[src/rtl/vmicro16_uart_pkg.sv]
// Shared UART definitions for the vmicro16 receiver and transmitter:
// frame constants, receiver state encoding and the bit-period helper.
package vmicro16_uart_pkg;

    localparam int DATA_BITS = 8;
    localparam int STOP_BITS = 1;

    typedef enum logic [1:0] {
        RX_IDLE  = 2'd0,
        RX_START = 2'd1,
        RX_DATA  = 2'd2,
        RX_STOP  = 2'd3
    } rx_state_t;

    // System clocks per serial bit, integer-truncated.
    function automatic int clks_per_bit(input int clk_hz, input int baud);
        return clk_hz / baud;
    endfunction

endpackage

[src/rtl/vmicro16_sync_fifo.sv]
// Synchronous first-word fall-through FIFO with occupancy count.
// DEPTH must be a power of two (pointers wrap naturally). A push into a
// full FIFO is accepted only when a pop happens in the same cycle.
module vmicro16_sync_fifo #(
    parameter  int WIDTH = 8,
    parameter  int DEPTH = 8,
    localparam int AW    = $clog2(DEPTH),
    localparam int CW    = AW + 1
) (
    input  logic             clk,
    input  logic             reset_n,
    input  logic             i_push,
    input  logic [WIDTH-1:0] i_data,
    input  logic             i_pop,
    output logic [WIDTH-1:0] o_data,
    output logic [CW-1:0]    o_count,
    output logic             o_full,
    output logic             o_empty
);

    logic [WIDTH-1:0] r_mem [DEPTH];
    logic [AW-1:0]    r_wr_ptr;
    logic [AW-1:0]    r_rd_ptr;
    logic [CW-1:0]    r_count;
    logic             w_pop_ok;
    logic             w_push_ok;

    assign o_empty   = (r_count == '0);
    assign o_full    = (r_count == CW'(DEPTH));
    assign w_pop_ok  = i_pop & ~o_empty;
    assign w_push_ok = i_push & (~o_full | w_pop_ok);
    assign o_data    = r_mem[r_rd_ptr];
    assign o_count   = r_count;

    // Storage, pointers and count; storage is cleared so the head reads 0 after reset.
    always_ff @(posedge clk or negedge reset_n) begin
        if (!reset_n) begin
            for (int i = 0; i < DEPTH; i++) r_mem[i] <= '0;
            r_wr_ptr <= '0;
            r_rd_ptr <= '0;
            r_count  <= '0;
        end else begin
            if (w_push_ok) begin
                r_mem[r_wr_ptr] <= i_data;
                r_wr_ptr        <= r_wr_ptr + 1'b1;
            end
            if (w_pop_ok) r_rd_ptr <= r_rd_ptr + 1'b1;
            r_count <= r_count + CW'(w_push_ok) - CW'(w_pop_ok);
        end
    end

endmodule

[src/rtl/vmicro16_uart_rx.sv]
// vmicro16 UART receiver: 8N1, LSB first, oversampled on the system clock.
// Optional feature macro VMICRO16_UART_RX_FIFO_EN: when defined, received
// bytes go into a FIFO_DEPTH-entry FIFO; otherwise a single holding register.
// Handshake: a byte is consumed on any rising edge where rx_valid & rx_ready;
// rx_ready with rx_valid low has no effect.
// dbg_state exposes the receiver FSM state for observation.
module vmicro16_uart_rx import vmicro16_uart_pkg::*; #(
    parameter  int CLK_HZ     = 50_000_000,
    parameter  int BAUD       = 115200,
    parameter  int FIFO_DEPTH = 8,
    localparam int CW         = $clog2(FIFO_DEPTH) + 1
) (
    input  logic          clk,
    input  logic          reset_n,
    input  logic          rxd,
    output logic [7:0]    rx_data,
    output logic          rx_valid,
    input  logic          rx_ready,
    output logic [CW-1:0] rx_count,
    output logic          frame_err,
    output logic          overrun,
    input  logic          err_clr,
    output logic [1:0]    dbg_state
);

    localparam int CPB = clks_per_bit(CLK_HZ, BAUD);
    localparam int TW  = $clog2(CPB + 1);
    localparam int BW  = $clog2(DATA_BITS);
    localparam logic [TW-1:0] HALF_LOAD = TW'(CPB / 2 - 1);
    localparam logic [TW-1:0] FULL_LOAD = TW'(CPB - 1);

    logic            r_sync1, r_sync2, w_rxs;
    logic [1:0]      r_prime;
    logic            r_armed;
    rx_state_t       r_state, w_state_next;
    logic [TW-1:0]   r_timer;
    logic [BW-1:0]   r_bit_cnt;
    logic [7:0]      r_shift;
    logic            w_tick, w_load_half, w_load_full, w_shift_en;
    logic            w_push, w_frame_evt, w_overrun_evt, w_pop, w_full;

    assign w_rxs     = r_sync2;
    assign w_tick    = (r_timer == '0);
    assign w_pop     = rx_valid & rx_ready;
    assign dbg_state = r_state;

    // Two-flop synchroniser; r_prime marks when r_sync2 reflects the real line
    // rather than its reset value, so a line held low through reset cannot arm.
    always_ff @(posedge clk or negedge reset_n) begin
        if (!reset_n) begin
            r_sync1 <= 1'b1;
            r_sync2 <= 1'b1;
            r_prime <= 2'b00;
        end else begin
            r_sync1 <= rxd;
            r_sync2 <= r_sync1;
            r_prime <= {r_prime[0], 1'b1};
        end
    end

    // Arm once the line is seen idle-high; disarm on start so a low stop bit
    // (break) cannot immediately retrigger a frame.
    always_ff @(posedge clk or negedge reset_n) begin
        if (!reset_n)                                      r_armed <= 1'b0;
        else if (w_load_half)                              r_armed <= 1'b0;
        else if (r_state == RX_IDLE && w_rxs && r_prime[1]) r_armed <= 1'b1;
    end

    // FSM state register.
    always_ff @(posedge clk or negedge reset_n) begin
        if (!reset_n) r_state <= RX_IDLE;
        else          r_state <= w_state_next;
    end

    // Next state and per-cycle datapath controls.
    always_comb begin
        w_state_next = r_state;
        w_load_half  = 1'b0;
        w_load_full  = 1'b0;
        w_shift_en   = 1'b0;
        w_push       = 1'b0;
        w_frame_evt  = 1'b0;
        case (r_state)
            RX_IDLE: begin
                if (r_armed && !w_rxs) begin
                    w_state_next = RX_START;
                    w_load_half  = 1'b1;
                end
            end
            RX_START: begin
                if (w_tick) begin
                    if (!w_rxs) begin
                        w_state_next = RX_DATA;
                        w_load_full  = 1'b1;
                    end else begin
                        w_state_next = RX_IDLE;
                    end
                end
            end
            RX_DATA: begin
                if (w_tick) begin
                    w_shift_en  = 1'b1;
                    w_load_full = 1'b1;
                    if (r_bit_cnt == BW'(DATA_BITS - 1)) w_state_next = RX_STOP;
                end
            end
            RX_STOP: begin
                if (w_tick) begin
                    w_state_next = RX_IDLE;
                    w_push       = w_rxs;
                    w_frame_evt  = ~w_rxs;
                end
            end
            default: w_state_next = RX_IDLE;
        endcase
    end

    // Bit timer, bit counter and LSB-first shift register.
    always_ff @(posedge clk or negedge reset_n) begin
        if (!reset_n) begin
            r_timer   <= '0;
            r_bit_cnt <= '0;
            r_shift   <= '0;
        end else begin
            if (w_load_half)      r_timer <= HALF_LOAD;
            else if (w_load_full) r_timer <= FULL_LOAD;
            else if (!w_tick)     r_timer <= r_timer - 1'b1;
            if (w_load_half)     r_bit_cnt <= '0;
            else if (w_shift_en) r_bit_cnt <= r_bit_cnt + 1'b1;
            if (w_shift_en) r_shift <= {w_rxs, r_shift[7:1]};
        end
    end

`ifdef VMICRO16_UART_RX_FIFO_EN
    logic w_empty;

    vmicro16_sync_fifo #(
        .WIDTH (8),
        .DEPTH (FIFO_DEPTH)
    ) u_fifo (
        .clk     (clk),
        .reset_n (reset_n),
        .i_push  (w_push),
        .i_data  (r_shift),
        .i_pop   (rx_ready),
        .o_data  (rx_data),
        .o_count (rx_count),
        .o_full  (w_full),
        .o_empty (w_empty)
    );

    assign rx_valid = ~w_empty;
`else
    logic [7:0] r_hold;
    logic       r_hold_valid;

    // Single holding register; a simultaneous pop frees the slot for the push.
    always_ff @(posedge clk or negedge reset_n) begin
        if (!reset_n) begin
            r_hold       <= '0;
            r_hold_valid <= 1'b0;
        end else if (w_push && (!r_hold_valid || w_pop)) begin
            r_hold       <= r_shift;
            r_hold_valid <= 1'b1;
        end else if (w_pop) begin
            r_hold_valid <= 1'b0;
        end
    end

    assign rx_data  = r_hold;
    assign rx_valid = r_hold_valid;
    assign rx_count = CW'(r_hold_valid);
    assign w_full   = r_hold_valid;
`endif

    assign w_overrun_evt = w_push & w_full & ~w_pop;

    // Sticky error flags; a new event wins over a clear in the same cycle.
    always_ff @(posedge clk or negedge reset_n) begin
        if (!reset_n) begin
            frame_err <= 1'b0;
            overrun   <= 1'b0;
        end else begin
            if (w_frame_evt)  frame_err <= 1'b1;
            else if (err_clr) frame_err <= 1'b0;
            if (w_overrun_evt) overrun <= 1'b1;
            else if (err_clr)  overrun <= 1'b0;
        end
    end

endmodule

[config.mk]
export PLATFORM = asap7
export DESIGN_NAME = vmicro16_uart_rx
export DESIGN_NICKNAME = d
export VERILOG_FILES = /design/src/rtl/vmicro16_uart_pkg.sv /design/src/rtl/vmicro16_sync_fifo.sv /design/src/rtl/vmicro16_uart_rx.sv
export SDC_FILE = /design/constraint.sdc
export NUM_CORES = 1
export LEC_CHECK = 0
export BUFFER_PORTS_ARGS = -buffer_cell BUFx3_ASAP7_75t_R
export CAP_MARGIN = 10
export CORE_ASPECT_RATIO = 0.5
export CORE_MARGIN = 1
export CORE_UTILIZATION = 65
export CORNER = TC
export CTS_BUF_LIST = BUFx4_ASAP7_75t_R BUFx8_ASAP7_75t_R
export CTS_CLUSTER_DIAMETER = 15
export CTS_CLUSTER_SIZE = 40
export DETAILED_ROUTE_END_ITERATION = 8
export PLACE_DENSITY = 0.88
export SKIP_CTS_REPAIR_TIMING = 1
export SYNTH_ARGS = -nofsm -noshare
export SYNTH_HDL_FRONTEND = slang
export SYNTH_SLANG_ARGS = --single-unit
[constraint.sdc]
# times in ps, capacitances in fF
create_clock -name clk -period 600 [get_ports clk]
set_input_delay 90 -clock clk [delete_from_list [all_inputs] [get_ports clk]]
set_output_delay 90 -clock clk [all_outputs]
set_load 0.5 [all_outputs]
==> metrics.md, run 1 <==
| Metric | Value |
|---|---|
| Pin slew with the least headroom to its limit | `approximately 120 ps` |
| Post-route fraction of the period consumed by the critical path | `0.508` |
| Iter 0 DRT Violations | `between 80 and 90` |
| Clock buffers created by TritonCTS | `5` |
| Clock Power Share | `0.213` |
| Clock insertion delay at the later pin of the skew report | `approximately 57 ps` |
| Pleak | `0.0227 uW` |
| Starting density of the core | `0.684` |
| Row Count | `16` |
| Routability cong. | `0.524` |
| Detailed-routed wire length on M4 | `approximately 51 um` |
| Die footprint | `just over 70 um^2` |
| Sw Share | `0.347` |
| Clk pin slew, worst setup/hold paths | `22 ps` |
| Largest area contributor in the synthesized netlist | `DFFASRHQNx1_ASAP7_75t_R` |
| Sort of element at the start of the critical path | `register` |
| Syn Std Cell Area | `26.7 um^2` |
| Highest-delay cell along the critical path | `DFFASRHQNx1_ASAP7_75t_R` |
| Unrepaired setup endpoints after global routing | `no` |
| Worst vdd ir | `approximately 2100 uV` |
| Library cell used as clock root buffer | `BUFx4_ASAP7_75t_R` |
| Layout fillers | `a little over 200` |
| Post-route setup TNS | `0 ps` |
| Outcome | `complete, no violations` |
| Number of top-level pins | `22` |
| Peak clock frequency supported by timing | `roughly 3300 MHz` |
| Setup skew after layout | `4.31 ps` |
| Sequential-to-total area share from yosys stat | `0.540` |
| Post-DR vias/cell | `6.49` |
| Number of distinct library cells after synthesis | `28` |
| Async set-reset flop share out of synthesis | `1.00` |
| Diode insertion count for antenna repair | `0` |
| Proportion of power drawn by combinational gates | `0.303` |
| Global-route total usage across every layer | `0.0816` |
| Routed M3 length | `~230 um` |
| Post-Synthesis Mean Instance Area | `0.160 um^2` |
| DIE HEIGHT | `about 6.5 um` |
| Count of warnings emitted by yosys | `1` |
| Pin count of the biggest net entering global routing | `39` |
| Chain of cells forming the critical path | `INVx1 -> BUFx3` |
| Maximum buffer depth of the clock tree | `2` |
| Final number of max-transition violations | `0` |
| Num Clock Sinks | `38` |
| Max-cap viol count | `0` |
| Class of the tightest hold or removal check | `in2reg` |
| Required time of the critical path | `~510 ps` |
| Average routed wire per standard cell | `between 1.5 and 2 um` |
| Via Count | `around 1700` |
| Antenna Nets Post-Route | `0` |
| Minimum clock period | `about 300 ps` |
| M2 routed wirelength after detailed routing | `between 100 and 150 um` |
| Maximum cell stage delay along the critical path | `between 90 and 100 ps` |
| Class of the most critical setup path | `reg2out` |
| Count of TritonRoute iterations in the first routing pass | `3` |
| Htree depth | `2` |
| Cell with the most instances after synthesis | `DFFASRHQNx1_ASAP7_75t_R` |
| Switching power of the nets | `around 79 uW` |
| Worst EP arrival | `215 ps` |
| Maximum fanout encountered on the critical timing path | `10` |
| Final setup violation count | `0` |
| Sum of routed wire length over all layers | `roughly 440 um` |
| Drt drc | `0` |
| First-pass GRT wire length | `about 730 um` |
| Number of buffers added on ports | `18` |
| Area growth from synthesis to layout | `15.6%` |
| Top_reg_cell synth | `DFFASRHQNx1_ASAP7_75t_R` |
| Top cells by area in the synthesized netlist | `DFFASRHQNx1_ASAP7_75t_R 54%, AOI21x1_ASAP7_75t_R 7.9%, OA21x2_ASAP7_75t_R 4.6%` |
| Clock tree from TritonCTS | `built` |
| Placed standard-cell area | `approximately 30 um^2` |
| Endpoint kind of the worst setup timing path | `primary output` |
| Number of hold violations in the final report | `0` |
| Most frequent cells after synthesis | `38 x DFFASRHQNx1_ASAP7_75t_R, 21 x INVx1_ASAP7_75t_R, 18 x AOI21x1_ASAP7_75t_R` |
| Flip-flop and latch count after synthesis | `38` |
| Post-Layout Inst Area | `about 31 um^2` |
| Flop pwr share | `0.484` |
| Post-synthesis cell count | `between 150 and 200` |
| Power Internal | `between 100 and 150 uW` |
| Die span in x | `around 11 um` |
| HPWL after detailed placement | `308 um` |
| Power density cells | `7370 nW/um^2` |
| Total global routing overflow | `0` |
| Floorplan Core Area | `just under 40 um^2` |
| Net count reported at finish | `between 200 and 250` |
| Share of final-layout standard cells stronger than drive strength 1 | `0.291` |
| Rel. slew slack | `0.633` |
| Number of global-route vias before repair | `1587` |
| Top cell type's share of synthesized area | `0.540` |
[final cells by class]
cell class | instances | area, um^2 | share of cell area
clock buffer | 7 | 0.787 | 0.0255
clock inverter | 1 | 0.0583 | 0.00189
inverter | 22 | 0.977 | 0.0317
multi-input combinational | 95 | 10.2 | 0.333
sequential | 38 | 14.4 | 0.467
tap | 32 | 0.933 | 0.0303
tie | 42 | 1.84 | 0.0596
timing repair buffer | 18 | 1.57 | 0.0511
[worst paths after layout]
path	from	end	slack (ps)	cells after the start
max reg2reg	r_timer[3]	rx_data[7]	304	4
min in group asynchronous	reset_n	dbg_state[0]	45	1
max in group asynchronous	reset_n	r_sync2	497	1
max	dbg_state[0]	dbg_state[0]	295	2
min	rxd	r_sync1	31	1
min reg2reg	r_sync1	r_sync2	47	1
[metrics by stage]
| step | power, uW | util | instances | hold slack, ps | worst slack (ps) |
|---|---|---|---|---|---|
| detailed placement | 179 | 0.769 | 247 | 47.9 | 303 |
| global placement | 177 | 0.769 | 247 | 46.6 | 312 |
| finish | 227 | 0.791 | 255 | 31.0 | 295 |
| floorplan | 170 | - | 207 | 46.6 | 352 |
| global route | 234 | 0.791 | 255 | 28.2 | 287 |
| CTS | 227 | 0.791 | 255 | 30.7 | 295 |
[placed cells by master (no fill, tap or decap), types with 5 or more instances in the layout]
| cell | synthesis | layout |
|---|---|---|
| NAND2x1_ASAP7_75t_R | 5 | 5 |
| TIEHIx1_ASAP7_75t_R | 1 | 39 |
| AOI21x1_ASAP7_75t_R | 18 | 18 |
| XNOR2x2_ASAP7_75t_R | 5 | 5 |
| AO21x1_ASAP7_75t_R | 6 | 6 |
| NOR2x1_ASAP7_75t_R | 7 | 7 |
| OA21x2_ASAP7_75t_R | 12 | 12 |
| BUFx3_ASAP7_75t_R | 2 | 18 |
| DFFASRHQNx1_ASAP7_75t_R | 38 | 38 |
| INVx1_ASAP7_75t_R | 21 | 21 |
| AND3x1_ASAP7_75t_R | 7 | 7 |
| AND2x2_ASAP7_75t_R | 12 | 12 |
| BUFx4_ASAP7_75t_R | 0 | 6 |
[per-layer routing]
| metal | track usage | up-vias | part of all wire |
|---|---|---|---|
| M3 | 0.168 | 100 | 0.52 |
| M7 | 0 | - | 0 |
| M5 | 0.0263 | 0 | 0.025 |
| M4 | 0.0329 | 22 | 0.12 |
| M2 | 0.173 | 919 | 0.34 |
| M1 | - | 614 | - |
| M6 | 0 | 0 | 0 |
[state kept, by name (all words and copies together), names as in the netlist, 2 cells and up]
register,flops
dbg_state,2
rx_data,8
r_timer,9
r_prime,2
r_bit_cnt,3
r_shift,8
[critical path: cells and delay by family (launching register included)]
kind	cells	cell delay, ps
buffers and inverters	2	63
DFF	1	94
[power groups by stage]
stage,Clock (uW),Combinational (uW),Sequential (uW)
2_1_floorplan,0,66.3,104
3_3_place_gp,0,66.4,111
3_5_place_dp,0,67.7,112
5_1_grt,50.6,72.4,111
6_report,48.3,68.8,110
4_1_cts,48.5,68.7,110
[kinds of logic after synthesis]
family | Yosys count | synth area share
buffers and inverters | 32 | 0.0717
AND/OR/NAND/NOR | 47 | 0.178
other | 2 | 0.00328
AO/OA/AOI/OAI | 43 | 0.176
flip-flops | 38 | 0.540
XOR/XNOR | 5 | 0.0301
(Power assumes the default switching activity.)
==> inputs of run 2 (changes only) <==
--- a/config.mk
+++ b/config.mk
@@ -5,17 +5,18 @@
 export SDC_FILE = /design/constraint.sdc
 export NUM_CORES = 1
 export LEC_CHECK = 0
+export ABC_AREA = 1
 export BUFFER_PORTS_ARGS = -buffer_cell BUFx3_ASAP7_75t_R
 export CAP_MARGIN = 10
 export CORE_ASPECT_RATIO = 0.5
 export CORE_MARGIN = 1
-export CORE_UTILIZATION = 65
+export CORE_UTILIZATION = 55
 export CORNER = TC
 export CTS_BUF_LIST = BUFx4_ASAP7_75t_R BUFx8_ASAP7_75t_R
 export CTS_CLUSTER_DIAMETER = 15
 export CTS_CLUSTER_SIZE = 40
 export DETAILED_ROUTE_END_ITERATION = 8
-export PLACE_DENSITY = 0.88
+export PLACE_DENSITY = 0.79
 export SKIP_CTS_REPAIR_TIMING = 1
 export SYNTH_ARGS = -nofsm -noshare
 export SYNTH_HDL_FRONTEND = slang
==> constraint.sdc (replaced) <==
# times in ps, capacitances in fF
create_clock -name clk -period 250 [get_ports clk]
set_input_delay 37.5 -clock clk [delete_from_list [all_inputs] [get_ports clk]]
set_output_delay 37.5 -clock clk [all_outputs]
set_load 0.5 [all_outputs]
==> run 2 against run 1 <==
  * First-iteration DRC count fell by 47%
  * Cell count rose by 27%
  * Worst setup slack got worse by 290 ps
  * Total power rose by 120%
  * Sequential power rose by 64%
  * Highest routed layer unchanged
  * Clock skew fell by 1.4 ps
  * Critical endpoint is now dbg_state[0]
  * Clock power rose by 140%
  * Largest cell class unchanged
  * Design area rose by 22%
  * Via count rose by 15%
  * Wire length rose by 5.1%
  * Register-to-register slack got worse by 300 ps
  * Core utilization fell by 9.1 points
==> metrics.md, run 2 <==
| Metric | Value |
|---|---|
| Setup skew after layout | `2.90 ps (was 4.31 ps)` |
| Commonest non-fill, non-tap cells in the layout | `44 x BUFx3_ASAP7_75t_R, 39 x TIEHIx1_ASAP7_75t_R, 38 x DFFASRHQNx1_ASAP7_75t_R (was 39 x TIEHIx1_ASAP7_75t_R, 38 x DFFASRHQNx1_ASAP7_75t_R, 21 x INVx1_ASAP7_75t_R)` |
| Number of global-route vias before repair | `1791 (was 1587)` |
| Outcome | `complete, no violations (unchanged)` |
| Number of top-level pins | `22 (unchanged)` |
| Post-Layout Inst Area | `37.6 um^2 (was 30.8 um^2)` |
| Clock insertion delay at the later pin of the skew report | `56 ps (was 57 ps)` |
| M2 routed wirelength after detailed routing | `162 um (was 147 um)` |
| Most frequent cells after synthesis | `38 x DFFASRHQNx1_ASAP7_75t_R, 29 x INVx1_ASAP7_75t_R, 25 x OAI21x1_ASAP7_75t_R (was 38 x DFFASRHQNx1_ASAP7_75t_R, 21 x INVx1_ASAP7_75t_R, 18 x AOI21x1_ASAP7_75t_R)` |
| Average routed wire per standard cell | `1.41 um (was 1.71 um)` |
| Flip-flop and latch count after synthesis | `38 (unchanged)` |
| Worst EP arrival | `286 ps (was 215 ps)` |
| Final setup violation count | `0 (unchanged)` |
| Post-Synthesis Mean Instance Area | `0.156 um^2 (was 0.160 um^2)` |
| Post-route fraction of the period consumed by the critical path | `0.979` |
| Number of distinct library cells after synthesis | `29 (was 28)` |
| Crit. path cell count | `6 (was 2)` |
| Final number of max-transition violations | `0 (unchanged)` |
| Max-cap viol count | `0 (unchanged)` |
| Post-DR vias/cell | `5.89 (was 6.49)` |
| Pin slew with the least headroom to its limit | `91.0 ps (was 117 ps)` |
| Iter 0 DRT Violations | `45 (was 85)` |
| Syn Std Cell Area | `30.4 um^2 (was 26.7 um^2)` |
| Floorplan Core Area | `53.7 um^2 (was 39.0 um^2)` |
| Pin count of the biggest net entering global routing | `30 (was 39)` |
| Via Count | `1904 (was 1655)` |
| Class of the tightest hold or removal check | `in2async (was in2reg)` |
| Maximum cell stage delay along the critical path | `71 ps (was 94 ps)` |
| Count of TritonRoute iterations in the first routing pass | `2 (was 3)` |
| Placed standard-cell area | `35.7 um^2 (was 30.0 um^2)` |
| Rel. slew slack | `0.716 (was 0.633)` |
| Layout fillers | `238 (was 202)` |
| Largest area contributor in the synthesized netlist | `DFFASRHQNx1_ASAP7_75t_R (unchanged)` |
| Pleak | `0.0295 uW (was 0.0227 uW)` |
| Cell with the most instances after synthesis | `DFFASRHQNx1_ASAP7_75t_R (unchanged)` |
| Required time of the critical path | `292 ps (was 510 ps)` |
| Top delay family on crit path | `simple AND/OR/NAND/NOR gates (was flip-flops)` |
| Endpoint kind of the worst setup timing path | `register (was primary output)` |
| Antenna Nets Post-Route | `0 (unchanged)` |
| Library cell used as clock root buffer | `BUFx4_ASAP7_75t_R (unchanged)` |
| Routability cong. | `0.529 (was 0.524)` |
| Flip-flop count of the largest register, all copies and words added | `9 (unchanged)` |
| Top register by number of flip-flops | `r_timer (unchanged)` |
| Share of final-layout standard cells stronger than drive strength 1 | `0.323 (was 0.291)` |
| Critical path startpoint | `r_timer[0] (was dbg_state[0])` |
| Area growth from synthesis to layout | `24.0% (was 15.6%)` |
| Chain of cells forming the critical path | `NAND2x2 -> NOR2x2 -> NAND3x2 -> BUFx6f -> AOI21x1 -> XOR2x2 (was INVx1 -> BUFx3)` |
| Worst slack at placement | `-1.43 ps (was 303 ps)` |
| Async set-reset flop share out of synthesis | `1.00 (unchanged)` |
| Top cell type's share of synthesized area | `0.475 (was 0.540)` |
| Number of hold violations in the final report | `0 (unchanged)` |
| Minimum clock period | `approximately 240 ps` |
| HPWL after detailed placement | `335 um (was 308 um)` |
| Starting density of the core | `0.565 (was 0.684)` |
| Die span in x | `12.5 um (was 11.1 um)` |
| Maximum fanout encountered on the critical timing path | `5 (was 10)` |
| Die footprint | `90.7 um^2 (was 72.2 um^2)` |
| Class of the most critical setup path | `reg2reg (was reg2out)` |
| Routed M3 length | `239 um (was 225 um)` |
| Most common library cell in the layout ignoring fill and taps | `BUFx3_ASAP7_75t_R (was TIEHIx1_ASAP7_75t_R)` |
| Clock tree from TritonCTS | `built (unchanged)` |
| Critical register-to-register path endpoint | `dbg_state[0] (was rx_data[7])` |
| Global-route total usage across every layer | `0.0670 (was 0.0816)` |
| First-pass GRT wire length | `773 um (was 730 um)` |
| Htree depth | `2 (unchanged)` |
| Buffers & Inverters on Critical Path | `1 (was 2)` |
| Peak clock frequency supported by timing | `4090 MHz` |
| Power density cells | `13500 nW/um^2 (was 7370 nW/um^2)` |
| Diode insertion count for antenna repair | `0 (unchanged)` |
| Net count reported at finish | `289 (was 227)` |
| Worst reg-to-reg setup slack | `5 ps (was 304 ps)` |
| Row Count | `19 (was 16)` |
| Worst vdd ir | `6600 uV (was 2150 uV)` |
| Num Clock Sinks | `38 (unchanged)` |
| Sort of element at the start of the critical path | `register (unchanged)` |
| Number of cell instances on the worst register-to-register path | `6 (was 4)` |
| Sequential-to-total area share from yosys stat | `0.475 (was 0.540)` |
| Top_reg_cell synth | `DFFASRHQNx1_ASAP7_75t_R (unchanged)` |
| Maximum buffer depth of the clock tree | `2 (unchanged)` |
| Highest-delay cell along the critical path | `DFFASRHQNx1_ASAP7_75t_R (unchanged)` |
| Post-synthesis cell count | `194 (was 167)` |
| Clock buffers created by TritonCTS | `5 (unchanged)` |
| Clk pin slew, worst setup/hold paths | `22 ps (about the same)` |
| Count of warnings emitted by yosys | `1 (unchanged)` |
| Final critical-path setup slack | `5.32 ps (was 295 ps)` |
| Register Area | `14.4 um^2 (unchanged)` |
| Top cells by area in the synthesized netlist | `DFFASRHQNx1_ASAP7_75t_R 47%, OAI21x1_ASAP7_75t_R 9.6%, NAND2x2_ASAP7_75t_R 5.8% (was DFFASRHQNx1_ASAP7_75t_R 54%, AOI21x1_ASAP7_75t_R 7.9%, OA21x2_ASAP7_75t_R 4.6%)` |
| Number of buffers added on ports | `18 (unchanged)` |
| Post-route total power | `509 uW (was 227 uW)` |
| DIE HEIGHT | `7.25 um (was 6.53 um)` |
| Sum of routed wire length over all layers | `457 um (was 435 um)` |
| Startpoint of the worst-slack reg-to-reg timing path | `r_timer[0] (was r_timer[3])` |
| Drt drc | `0 (unchanged)` |
| Area of the multi-input gates | `13.3 um^2 (was 10.2 um^2)` |
| Unrepaired setup endpoints after global routing | `yes (was no)` |
| Total global routing overflow | `0 (unchanged)` |
| Detailed-routed wire length on M4 | `43 um (was 51 um)` |
| Destination of the critical timing path | `dbg_state[0] (unchanged)` |
run 2: per-stage QoR:
stage                     utilization  hold slack [ps]  TNS [ps]  std cells
after CTS                       0.679            -21.2     -4.74        310
final                           0.700             1.87         0        323
after global placement          0.664             41.6         0        302
after global routing            0.700             2.75     -7.54        323
after detailed placement        0.664             41.7     -1.43        302
after floorplan                     -             10.8     -34.0        234
run 2: kinds of logic (layout without fill, tap and decap cells):
group / count (synthesis) / in the layout / share of synthesized area
AOI/OAI and AO/OA: 41 / 41 / 0.156
buffers and inverters: 41 / 92 / 0.0836
DFF: 38 / 38 / 0.475
other: 2 / 42 / 0.00288
and+or+nand+nor: 68 / 68 / 0.262
xor gates and xnor gates: 4 / 4 / 0.0211
run 2: layer usage:
layer,track usage,part of all wire
M4,0.0296,0.094
M3,0.140,0.52
M6,0,0
M5,0.0142,0.026
M7,0,0
M2,0.145,0.35
run 2: final cells by class:
class | instances | area share
Inverter | 33 | 0.0411
Clock buffer | 7 | 0.0209
Clock inverter | 1 | 0.00155
Sequential cell | 38 | 0.383
Tap cell | 38 | 0.0294
Tie cell | 42 | 0.0488
Multi-Input combinational cell | 113 | 0.354
Timing Repair Buffer | 51 | 0.122
run 2: worst min path at each step:
stage | from | endpoint | depth (start not counted) | slack (ps)
after floorplan | reset_n | r_sync1 | 0 | 11
after global placement | rxd | r_sync1 | 1 | 42
after detailed placement | rxd | r_sync1 | 1 | 42
after CTS | rxd | r_sync1 | 1 | -21
after global routing | err_clr | overrun | 3 | 3
final | reset_n | rx_data[0] | 2 | 2
run 2: report_power, final:
group / switching [uW] / total, uW / internal [uW] / leakage, uW
Sequential: 21.7 / 180 / 159 / 0.00592
Combinational: 110 / 213 / 104 / 0.0226
Clock: 58.0 / 116 / 57.5 / 0.00101
